$ cat config.mk
export PLATFORM = ihp-sg13g2
export DESIGN_NAME = funct_gen_burst_ctrl
export DESIGN_NICKNAME = d
export VERILOG_FILES = /design/src/rtl/funct_gen_burst_ctrl.sv
export SDC_FILE = /design/constraint.sdc
export NUM_CORES = 1
export LEC_CHECK = 0
export ABC_AREA = 1
export BUFFER_PORTS_ARGS = -buffer_cell sg13g2_buf_2
export CAP_MARGIN = 15
export CELL_PAD_IN_SITES_DETAIL_PLACEMENT = 1
export CELL_PAD_IN_SITES_GLOBAL_PLACEMENT = 2
export CORE_UTILIZATION = 31
export CTS_BUF_LIST = sg13g2_buf_16
export CTS_CLUSTER_DIAMETER = 50
export DETAILED_ROUTE_END_ITERATION = 8
export GPL_ROUTABILITY_DRIVEN = 0
export PLACE_DENSITY_LB_ADDON = 0.3
export SLEW_MARGIN = 10
export SYNTH_ARGS = -nofsm -noshare
export SYNTH_HDL_FRONTEND = slang
export SYNTH_SLANG_ARGS = --single-unit
$ cat constraint.sdc
create_clock -name clk -period 2 [get_ports clk]
set_input_delay 0.3 -clock clk [delete_from_list [all_inputs] [get_ports clk]]
set_output_delay 0.3 -clock clk [all_outputs]
set_load 0.01 [all_outputs]
$ cat src/rtl/funct_gen_burst_ctrl.sv
// Burst sequencer for the function generator: latches a burst request, holds the
// generator in config, releases it, counts samples and parks it on completion/abort.
module funct_gen_burst_ctrl #(
  parameter int AMP_W       = 8,
  parameter int CNT_W       = 16,
  parameter int CONF_CYCLES = 2
) (
  input  logic                    clk,
  input  logic                    rst,
  input  logic                    start_i,
  input  logic                    abort_i,
  input  logic [1:0]              wave_sel_i,
  input  logic signed [AMP_W-1:0] amp_i,
  input  logic [CNT_W-1:0]        burst_len_i,
  input  logic                    fifo_afull_i,
  input  logic                    gen_wr_en_i,
  output logic [1:0]              gen_sel_o,
  output logic signed [AMP_W-1:0] gen_amp_o,
  output logic                    gen_enh_conf_o,
  output logic                    gen_en_low_o,
  output logic                    busy_o,
  output logic                    done_o,
  output logic [CNT_W-1:0]        samples_o,
  output logic                    aborted_o,
  output logic                    overrun_o
);

  localparam int CONF_W = (CONF_CYCLES > 1) ? $clog2(CONF_CYCLES) : 1;

  typedef enum logic [1:0] {IDLE, CONFIG, RUN, STOP} state_t;

  state_t                    state_q, state_d;
  logic [CONF_W-1:0]         conf_cnt_q, conf_cnt_d;
  logic [CNT_W-1:0]          len_q, len_d;
  logic [CNT_W-1:0]          samples_d;
  logic [1:0]                sel_d;
  logic signed [AMP_W-1:0]   amp_d;
  logic                      aborted_d, overrun_d;
  logic                      final_sample;

  // Terminal count is detected on the strobe that brings samples_o up to len_q.
  assign final_sample = (len_q != '0) && gen_wr_en_i && (samples_o == len_q - CNT_W'(1));

  always_comb begin
    // NOTE: every signal gets a default first so no path leaves it unassigned (no latches).
    state_d    = state_q;
    conf_cnt_d = conf_cnt_q;
    len_d      = len_q;
    sel_d      = gen_sel_o;
    amp_d      = gen_amp_o;
    samples_d  = samples_o;
    aborted_d  = aborted_o;
    overrun_d  = overrun_o;

    case (state_q)
      IDLE: begin
        if (start_i && !abort_i) begin
          sel_d      = wave_sel_i;
          amp_d      = amp_i;
          len_d      = burst_len_i;
          samples_d  = '0;
          aborted_d  = 1'b0;
          overrun_d  = 1'b0;
          conf_cnt_d = CONF_W'(CONF_CYCLES - 1);
          state_d    = CONFIG;
        end
      end
      CONFIG: begin
        if (abort_i) begin
          state_d = STOP;
        end else if (conf_cnt_q == '0) begin
          state_d = RUN;
        end else begin
          conf_cnt_d = conf_cnt_q - CONF_W'(1);
        end
      end
      RUN: begin
        if (gen_wr_en_i) samples_d = samples_o + CNT_W'(1);
        // A final sample arriving with abort still completes the burst normally.
        if (final_sample) begin
          state_d   = STOP;
          aborted_d = 1'b0;
        end else if (abort_i) begin
          state_d   = STOP;
          aborted_d = 1'b1;
        end
      end
      STOP: begin
        if (gen_wr_en_i) overrun_d = 1'b1;
        state_d = IDLE;
      end
      default: state_d = IDLE;
    endcase
  end

  // Generator controls are decoded from the next state so they line up with the state.
  always_ff @(posedge clk) begin
    if (rst) begin
      state_q        <= IDLE;
      conf_cnt_q     <= '0;
      len_q          <= '0;
      gen_sel_o      <= '0;
      gen_amp_o      <= '0;
      gen_enh_conf_o <= 1'b0;
      gen_en_low_o   <= 1'b1;
      busy_o         <= 1'b0;
      done_o         <= 1'b0;
      samples_o      <= '0;
      aborted_o      <= 1'b0;
      overrun_o      <= 1'b0;
    end else begin
      // NOTE: non-blocking assignments so every register samples pre-edge values.
      state_q        <= state_d;
      conf_cnt_q     <= conf_cnt_d;
      len_q          <= len_d;
      gen_sel_o      <= sel_d;
      gen_amp_o      <= amp_d;
      gen_enh_conf_o <= (state_d == CONFIG) || (state_d == STOP);
      gen_en_low_o   <= (state_d == RUN) ? fifo_afull_i : 1'b1;
      busy_o         <= (state_d != IDLE);
      done_o         <= (state_d == STOP);
      samples_o      <= samples_d;
      aborted_o      <= aborted_d;
      overrun_o      <= overrun_d;
    end
  end

endmodule

==> impl_metrics.py, run 1 <==
metrics = {
    "placement": {
        "port_buffers": 63,
        "dp_cells": 458,
        "place_area_mm2": 0.00583,
        "place.detailed.hpwl_um": 8180,
        "dp_slack_ps": 73.2,
    },
    "final_layout": {
        "antenna_cells": 0,
        "layout_common_cells": "buf_2, inv_1, nand2_1",
        "final_common_cell": "buf_2",
        "fin_nets": 512,
        "fin_area_mm2": 0.00636,
        "final_cells": 484,
        "drive_gt1_share_pct": 18.2,
        "syn_to_final_growth_pct": 31.4,
        "fin_util_pct": 42.3,
    },
    "job": {
        "maxCapViolCount": 0,
    },
    "pwr": {
        "vdd_drop_max_uv": 11700,
        "p_per_area_mw_per_mm2": 427,
        "power.leakage_nw": 523,
        "total_power_mw": 2.71,
    },
    "die": {
        "initial_core_util_pct": 32.2,
        "tapCellCount": 0,
        "die_h_um": 160,
        "die_x_um": 160,
        "core-area_mm2": 0.0150,
        "io_pins": 64,
        "rows": 32,
        "die-area_mm2": 0.0256,
    },
    "sta": {
        "relSlewSlack_pct": 89.9,
        "fin_tns_setup_ps": 0,
        "fin_crit_sh_pct": 95.0,
        "setup_viol": 0,
        "fmax_mhz": 526,
        "fin_hold_ws_ps": 295,
        "rsz0062_at_grt": "yes",
        "final_hold_viol_count": 0,
        "report.final.slew_viol_count": 0,
        "tightest_slew_ps": 254,
        "drv_fanout": 0,
        "period_needed_ps": 1900,
        "clock_skew_ps": 1.87,
        "worst_slack_ps": 99.9,
    },
    "clock_network": {
        "cts_inserted_buffers": 9,
        "clk_latency_ps": 160,
        "cts_tree": "built",
        "clock_path_buffers": 2,
        "postCtsHoldBufs": 0,
        "cts.sinks": 50,
        "clkSlewWorstSetupHoldPaths_ps": 20,
        "cts_root_buf": "buf_16",
        "htreeDepth": 3,
    },
    "grt": {
        "grt_use_total_pct": 5.61,
        "grtUsagemetal3_pct": 8.94,
        "overflow": 0,
        "busiest_layer": "Metal2",
        "use_metal2_pct": 14.1,
        "antenna_found_initial": 0,
        "use_metal4_pct": 0,
        "grt_pass1_wl_um": 16200,
        "grt_max_degree": 9,
        "first_global_vias": 2594,
    },
    "critical_path": {
        "worstSetupEndpointType": "register",
        "cp_data_arrival_time_ps": 1950,
        "reg2reg_slack_ps": 100,
        "worstPathMaxFanout": 5,
        "critPathKind": "reg2reg",
        "required_ps": 2050,
        "cp-start-kind": "register",
        "r2r_cells": 16,
    },
    "synthesis": {
        "yosys_register_bits": 50,
        "synthMuxAreaShare_pct": 0,
        "synth_compound_area_share_pct": 15.0,
        "ys_types": 22,
        "syn_area_per_cell_um2": 14.4,
        "ys_seq_area_share_pct": 50.6,
        "syn_inst": 337,
        "yosys.area_share.simple_pct": 21.3,
        "synth_comb_area_leader": "simple AND/OR/NAND/NOR gates",
        "yosysWarnings": 1,
        "netlist_area_mm2": 0.00484,
        "yosys.area_share.xor_xnor_pct": 4.79,
    },
    "worst_hold_path": {
        "holdPathStages": 2,
        "hp-class": "in2reg",
    },
    "routing": {
        "first_iter_violations": 82,
        "drc_errors": 0,
        "ant_nets": 0,
        "wl_per_cell_um": 21.4,
        "viasPerCell": 4.90,
        "vias": 2372,
        "wirelength_um": 10400,
        "firstDrtPassIters": 4,
    },
    "outcome": {
        "status": "finished clean",
    },
}
-- what timing repair did --
item / 4_1_cts / 5_1_grt
setup endpoints to repair: 0 / 5
setup buffers: 0 / 11
gates resized for setup: 0 / 6
-- area by class of cell --
cell class,instances,area (µm²)
Clock buffer,9,408
Clock inverter,6,32.7
Fill cell,1123,8670
Inverter,57,318
Multi-Input combinational cell,219,2000
Sequential cell,50,2450
Tie cell,50,363
Timing Repair Buffer,93,793
-- cell families after synthesis --
group / count (synthesis)
other: 1
AOI/OAI and AO/OA: 75
xor gates and xnor gates: 16
DFF: 50
buffers and inverters: 67
and+or+nand+nor: 128
-- sequential cells by signal, indices dropped and copies added (netlist names) --
signal,cells
len_q,16
samples_o,16
gen_amp_o,8
gen_sel_o,2
aborted_o,1
busy_o,1
conf_cnt_q,1
done_o,1
gen_en_low_o,1
gen_enh_conf_o,1
overrun_o,1
state_q,1
-- synthesized netlist by cell type --
cell | count | area (µm²)
nand2_1 | 57 | 414
inv_1 | 56 | 305
dfrbpq_1 | 50 | 2450
a21oi_1 | 33 | 299
nor2_1 | 33 | 240
o21ai_1 | 32 | 290
nand3_1 | 14 | 127
xnor2_1 | 14 | 203
buf_1 | 9 | 65.3
a221oi_1 | 8 | 116
nor3_1 | 7 | 63.5
nor2_2 | 5 | 54.4
nand4_1 | 4 | 43.5
nor2b_1 | 3 | 27.2
a22oi_1 | 2 | 21.7
nand2_2 | 2 | 21.8
nor3_2 | 2 | 32.7
xor2_1 | 2 | 29.0
buf_4 | 1 | 14.5
inv_4 | 1 | 10.9
nand2b_1 | 1 | 9.07
tiehi | 1 | 7.26
-- report_power, final --
group          internal, mW  switching (mW)
registers              1.42          0.0219
clock network         0.663           0.316
logic                 0.119           0.171
-- critical path, stage by stage (launching register included) --
cell and delay [ps]:
dfrbpq_2 180, nor2_2 90, nand4_1 160, nor3_2 110
nand4_1 120, buf_2 130, nor3_2 110, nand4_1 160
buf_1 120, nand2_1 50, xor2_1 100, nand3_1 130
nand2_1 70, nand2_2 60, nand2_2 50, nand2_1 60
nor2b_1 70
-- path summary, 6_finish.rpt --
kind,startpoint,endpoint
max reg2reg,len_q[1],aborted_o
min reg2reg,len_q[4],len_q[4]
min,rst,gen_enh_conf_o
max,len_q[1],aborted_o
-- per-layer routing --
layer	wire length, µm	share of wire, %	vias to the layer above
Metal5	0	0	-
Metal4	57	0.55	0
Metal2	5820	56	1000
Metal3	4470	43	8
Metal1	-	-	1364
No activity file was read; power rests on OpenSTA's default activity.
==> inputs of run 2 (changes only) <==
--- a/config.mk
+++ b/config.mk
@@ -7,7 +7,6 @@
 export LEC_CHECK = 0
 export ABC_AREA = 1
 export BUFFER_PORTS_ARGS = -buffer_cell sg13g2_buf_2
-export CAP_MARGIN = 15
 export CELL_PAD_IN_SITES_DETAIL_PLACEMENT = 1
 export CELL_PAD_IN_SITES_GLOBAL_PLACEMENT = 2
 export CORE_UTILIZATION = 31
==> constraint.sdc (replaced) <==
create_clock -name clk -period 2 [get_ports clk]
set_input_delay 0.4 -clock clk [delete_from_list [all_inputs] [get_ports clk]]
set_output_delay 0.4 -clock clk [all_outputs]
set_load 0.01 [all_outputs]
==> run 2 against run 1 <==
Global-route usage increased by 0.088 points; flip-flop and latch count unchanged; combinational power increased by 2%; critical path type unchanged; largest cell class unchanged; highest routed layer unchanged.
==> impl_metrics.py, run 2 (synthesis results as in run 1) <==
metrics = {
    "pwr": {
        "power.leakage_nw": 521,
        "total_power_mw": 2.71,
        "vdd_drop_max_uv": 4780,
        "p_per_area_mw_per_mm2": 426,
    },
    "die": {
        "tapCellCount": 0,
        "core-area_mm2": 0.0150,
        "die_h_um": 160,
        "io_pins": 64,
        "rows": 32,
        "die_x_um": 160,
        "die-area_mm2": 0.0256,
        "initial_core_util_pct": 32.2,
    },
    "sta": {
        "fin_hold_ws_ps": 304,
        "fin_crit_sh_pct": 91.7,
        "worst_slack_ps": 165,
        "setup_viol": 0,
        "fmax_mhz": 545,
        "fin_tns_setup_ps": 0,
        "clock_skew_ps": 2.24,
        "relSlewSlack_pct": 83.4,
        "tightest_slew_ps": 416,
        "report.final.slew_viol_count": 0,
        "period_needed_ps": 1830,
        "drv_fanout": 0,
        "rsz0062_at_grt": "yes",
        "final_hold_viol_count": 0,
    },
    "routing": {
        "metal4_length_um": 102,
        "ant_nets": 0,
        "vias": 2402,
        "firstDrtPassIters": 4,
        "dr_wl_metal3_um": 4500,
        "wl_metal2_um": 5650,
        "first_iter_violations": 75,
        "viasPerCell": 4.97,
        "drc_errors": 0,
        "wl_per_cell_um": 21.2,
        "wirelength_um": 10300,
    },
    "grt": {
        "overflow": 0,
        "grt_pass1_wl_um": 16500,
        "grt_max_degree": 9,
        "first_global_vias": 2620,
        "antenna_found_initial": 0,
        "grt_use_total_pct": 5.70,
    },
    "final_layout": {
        "final_cells": 483,
        "final_common_cell": "buf_2",
        "fin_util_pct": 42.4,
        "layout_common_cells": "buf_2, inv_1, nand2_1",
        "num-fill-cells": 1126,
        "fin_area_mm2": 0.00638,
        "syn_to_final_growth_pct": 31.7,
        "antenna_cells": 0,
        "reg_top3": "len_q x16, samples_o x16, gen_amp_o x8",
        "drive_gt1_share_pct": 18.6,
        "fin_nets": 511,
    },
    "placement": {
        "dp_slack_ps": 95.7,
        "dp_cells": 458,
        "place_area_mm2": 0.00585,
        "port_buffers": 63,
        "place.detailed.hpwl_um": 8250,
    },
    "critical_path": {
        "required_ps": 2040,
        "worstSetupEndpointType": "register",
        "r2r-end": "aborted_o",
        "critPathKind": "reg2reg",
        "r2r_cells": 18,
        "cp-start-kind": "register",
        "reg2reg_slack_ps": 170,
        "cp_data_arrival_time_ps": 1880,
        "r2r-start": "len_q[1]",
        "worstPathMaxFanout": 5,
    },
    "worst_hold_path": {
        "hp-class": "reg2reg",
        "holdPathStages": 2,
        "min_from": "len_q[4]",
        "hold_end": "len_q[4]",
    },
    "clock_network": {
        "cts_inserted_buffers": 9,
        "clk_latency_ps": 160,
        "clkSlewWorstSetupHoldPaths_ps": 20,
        "cts_tree": "built",
        "cts_root_buf": "buf_16",
        "cts.sinks": 50,
        "htreeDepth": 3,
        "clock_path_buffers": 2,
    },
    "job": {
        "maxCapViolCount": 0,
    },
    "outcome": {
        "status": "finished clean",
    },
}
-- run 2: changes by cell type in the layout (fill, tap and decap cells not counted) --
cell | before | now
buf_1 | 28 | 26
buf_8 | 0 | 1
nand2_1 | 57 | 56
nand2_2 | 2 | 3
nand2b_1 | 0 | 1
nand2b_2 | 1 | 0
nor3_1 | 7 | 6
nor3_2 | 2 | 3
-- run 2: worst max path at each step --
stage / startpoint / end
CTS: len_q[1] / aborted_o
finish: len_q[1] / aborted_o
global placement: len_q[1] / aborted_o
detailed placement: len_q[1] / aborted_o
floorplan: len_q[1] / aborted_o
global route: len_q[1] / done_o
-- run 2: power by group --
group	total (mW)	internal [mW]	switching, mW
sequential	1.45	1.42	0.0229
combinational	0.297	0.125	0.172
clock	0.970	0.663	0.307
-- run 2: final cells by class --
| type | instances | area, µm² | area share [%] |
|---|---|---|---|
| Multi-Input combinational cell | 219 | 2000 | 31.4 |
| Timing Repair Buffer | 92 | 802 | 12.6 |
| Inverter | 57 | 318 | 4.98 |
| Clock inverter | 6 | 32.7 | 0.512 |
| Sequential cell | 50 | 2450 | 38.5 |
| Clock buffer | 9 | 408 | 6.40 |
| Tie cell | 50 | 363 | 5.69 |
-- run 2: per-layer routing --
metal | part of all wire [%] | GRT usage (%)
Metal2 | 55 | 14.6
Metal3 | 44 | 8.87
Metal4 | 0.99 | 0
Metal5 | 0 | 0
-- run 2: worst max-delay path: stages, from the launching register on --
cell      delay (ps)
dfrbpq_2         190
nor2_2            80
nand4_1          150
nor3_2           150
nand4_1          100
buf_2            130
nor2_2            70
buf_1             80
nor2_1            30
nor2_1            80
xnor2_1          100
nand3_1          110
nor2_2            70
nand3_1          100
nand2_1           60
nand2_2           60
nand3_1           60
nand2_1           50
nor2b_1           50
-- run 2: what timing repair did --
action | CTS | global route
endpoints found under the setup margin | 0 | 5
resized for setup | 0 | 7
hold buffers | 0 | 0
setup buffers | 0 | 11
==> inputs of run 3 (changes only) <==
--- a/config.mk
+++ b/config.mk
@@ -9,7 +9,7 @@
 export BUFFER_PORTS_ARGS = -buffer_cell sg13g2_buf_2
 export CELL_PAD_IN_SITES_DETAIL_PLACEMENT = 1
 export CELL_PAD_IN_SITES_GLOBAL_PLACEMENT = 2
-export CORE_UTILIZATION = 31
+export CORE_UTILIZATION = 34
 export CTS_BUF_LIST = sg13g2_buf_16
 export CTS_CLUSTER_DIAMETER = 50
 export DETAILED_ROUTE_END_ITERATION = 8
==> constraint.sdc (replaced) <==
create_clock -name clk -period 1.8 [get_ports clk]
set_input_delay 0.36 -clock clk [delete_from_list [all_inputs] [get_ports clk]]
set_output_delay 0.36 -clock clk [all_outputs]
set_load 0.01 [all_outputs]
==> run 3 against run 2 <==
Final cell count up 2.1%; maximum frequency up 2.7%; combinational power up 12%; non-clock buffer count up 9; total power up 12%; sequential share of layout area down 0.38 points; flip-flop and latch count unchanged; worst hold slack worse by 0.92 ps; count of clock-buffer cells in the layout unchanged; register-to-register slack worse by 150 ps; wire length up 3.4%; die area down 6.9%; largest cell class unchanged; largest power group unchanged.
==> impl_metrics.py, run 3 (synthesis results as in run 1) <==
metrics = {
    "sta": {
        "setup_viol": 0,
        "period_needed_ps": 1790,
        "clock_skew_ps": 2.68,
        "drv_fanout": 0,
        "rsz0062_at_grt": "yes",
        "tightest_slew_ps": 218,
        "relSlewSlack_pct": 91.3,
        "fmax_mhz": 560,
        "report.final.slew_viol_count": 0,
        "fin_crit_sh_pct": 99.2,
        "final_hold_viol_count": 0,
    },
    "final_layout": {
        "num-fill-cells": 1052,
        "fin_util_pct": 46.2,
        "regArea_mm2": 0.00245,
        "layout_common_cells": "buf_2, inv_1, nand2_1",
        "antenna_cells": 0,
        "final_cells": 493,
        "syn_to_final_growth_pct": 33.1,
        "final_common_cell": "buf_2",
        "fin_nets": 520,
        "drive_gt1_share_pct": 18.9,
        "multi_input_area_mm2": 0.00201,
        "reg_top3": "len_q x16, samples_o x16, gen_amp_o x8",
    },
    "clock_network": {
        "clkSlewWorstSetupHoldPaths_ps": 20,
        "clk_latency_ps": 160,
        "cts_tree": "built",
        "cts_root_buf": "buf_16",
        "postCtsHoldBufs": 0,
        "htreeDepth": 3,
        "clock_path_buffers": 2,
        "cts_inserted_buffers": 9,
        "cts.sinks": 50,
    },
    "grt": {
        "antenna_found_initial": 0,
        "grt_use_total_pct": 6.37,
        "grt_max_degree": 9,
        "overflow": 0,
        "first_global_vias": 2694,
        "grt_pass1_wl_um": 17100,
    },
    "critical_path": {
        "worstSetupEndpointType": "register",
        "worstPathMaxFanout": 4,
        "r2r-end": "aborted_o",
        "critPathKind": "reg2reg",
        "r2r-start": "len_q[0]",
        "cp-start-kind": "register",
        "required_ps": 1850,
        "reg2reg_slack_ps": 10,
        "cp_data_arrival_time_ps": 1840,
        "r2r_cells": 16,
    },
    "routing": {
        "wirelength_um": 10600,
        "ant_nets": 0,
        "drc_errors": 0,
        "first_iter_violations": 93,
        "wl_per_cell_um": 21.5,
        "firstDrtPassIters": 4,
        "viasPerCell": 4.96,
        "vias": 2446,
    },
    "worst_hold_path": {
        "hold_end": "len_q[9]",
        "min_from": "len_q[9]",
        "holdPathStages": 2,
        "hp-class": "reg2reg",
    },
    "die": {
        "io_pins": 64,
        "core-area_mm2": 0.0139,
        "tapCellCount": 0,
        "die_x_um": 154,
        "die-area_mm2": 0.0238,
        "initial_core_util_pct": 34.7,
        "die_h_um": 154,
        "rows": 31,
    },
    "job": {
        "maxCapViolCount": 0,
    },
    "pwr": {
        "total_power_mw": 3.03,
        "power.leakage_nw": 449,
        "vdd_drop_max_uv": 9680,
        "p_per_area_mw_per_mm2": 470,
    },
    "placement": {
        "port_buffers": 63,
        "dp_cells": 469,
        "place.detailed.hpwl_um": 8670,
    },
    "outcome": {
        "status": "finished clean",
    },
}
==> run 3: changes by cell type in the layout (fill, tap and decap cells not counted), sizes merged <==
cell / delta
buf: +9
inv: +1
==> run 3: power by group <==
part | switching [mW] | internal, mW
Combinational | 0.195 | 0.139
Clock | 0.351 | 0.738
Sequential | 0.0252 | 1.58
==> run 3: worst max path at each step <==
stage | end | cells past startpoint | start | slack [ps]
CTS | gen_en_low_o | 16 | len_q[1] | -9
floorplan | aborted_o | 15 | len_q[0] | -90
detailed placement | aborted_o | 16 | len_q[0] | -6
global route | gen_en_low_o | 16 | len_q[0] | -210
global placement | aborted_o | 19 | gen_wr_en_i | 40
finish | aborted_o | 16 | len_q[0] | 10
==> run 3: critical path: stages (launching register included) <==
cell,delay (ps)
dfrbpq_2,180
nor2_2,70
nand4_1,140
nor3_2,120
nand4_1,120
buf_4,110
nor3_2,100
nand3_1,120
nand2_1,80
nand3_1,100
a21oi_1,120
nand3_1,120
nand2_1,60
nand2_2,60
nand2_2,50
nand2_2,50
nor2b_1,70
==> run 3: layer usage <==
layer | track usage [%] | wire (µm) | up-vias
Metal1 | - | - | 1388
Metal4 | 0 | 45 | 0
Metal3 | 9.76 | 4610 | 12
Metal5 | 0 | 0 | -
Metal2 | 16.5 | 5940 | 1046
==> run 3: area by class of cell <==
| class | instances | share of cell area, % |
|---|---|---|
| Inverter | 57 | 4.90 |
| Timing Repair Buffer | 101 | 13.3 |
| Multi-Input combinational cell | 219 | 31.2 |
| Sequential cell | 50 | 38.1 |
| Tie cell | 50 | 5.63 |
| Clock inverter | 7 | 0.591 |
| Clock buffer | 9 | 6.33 |
==> run 3: repair_timing <==
item | 4_1_cts | 5_1_grt
cloned | 0 | 0
gates resized for setup | 3 | 5
pin swaps | 1 | 3
setup buffers | 3 | 5
setup endpoints to repair | 4 | 9
endpoints found under the hold margin | 0 | 0
==> run 3: stage by stage <==
| step | setup TNS [ps] | hold WS [ps] | instance area (µm²) | setup WS, ps |
|---|---|---|---|---|
| 6_report | 0 | 303 | 6450 | 13.7 |
| 5_1_grt | -802 | 332 | 6450 | -210 |
| 4_1_cts | -9.23 | 306 | 6400 | -8.57 |
| 3_5_place_dp | -6.32 | 299 | 5920 | -6.32 |
| 3_3_place_gp | 0 | 280 | 5920 | 37.6 |
| 2_1_floorplan | -261 | 279 | 5200 | -86.5 |
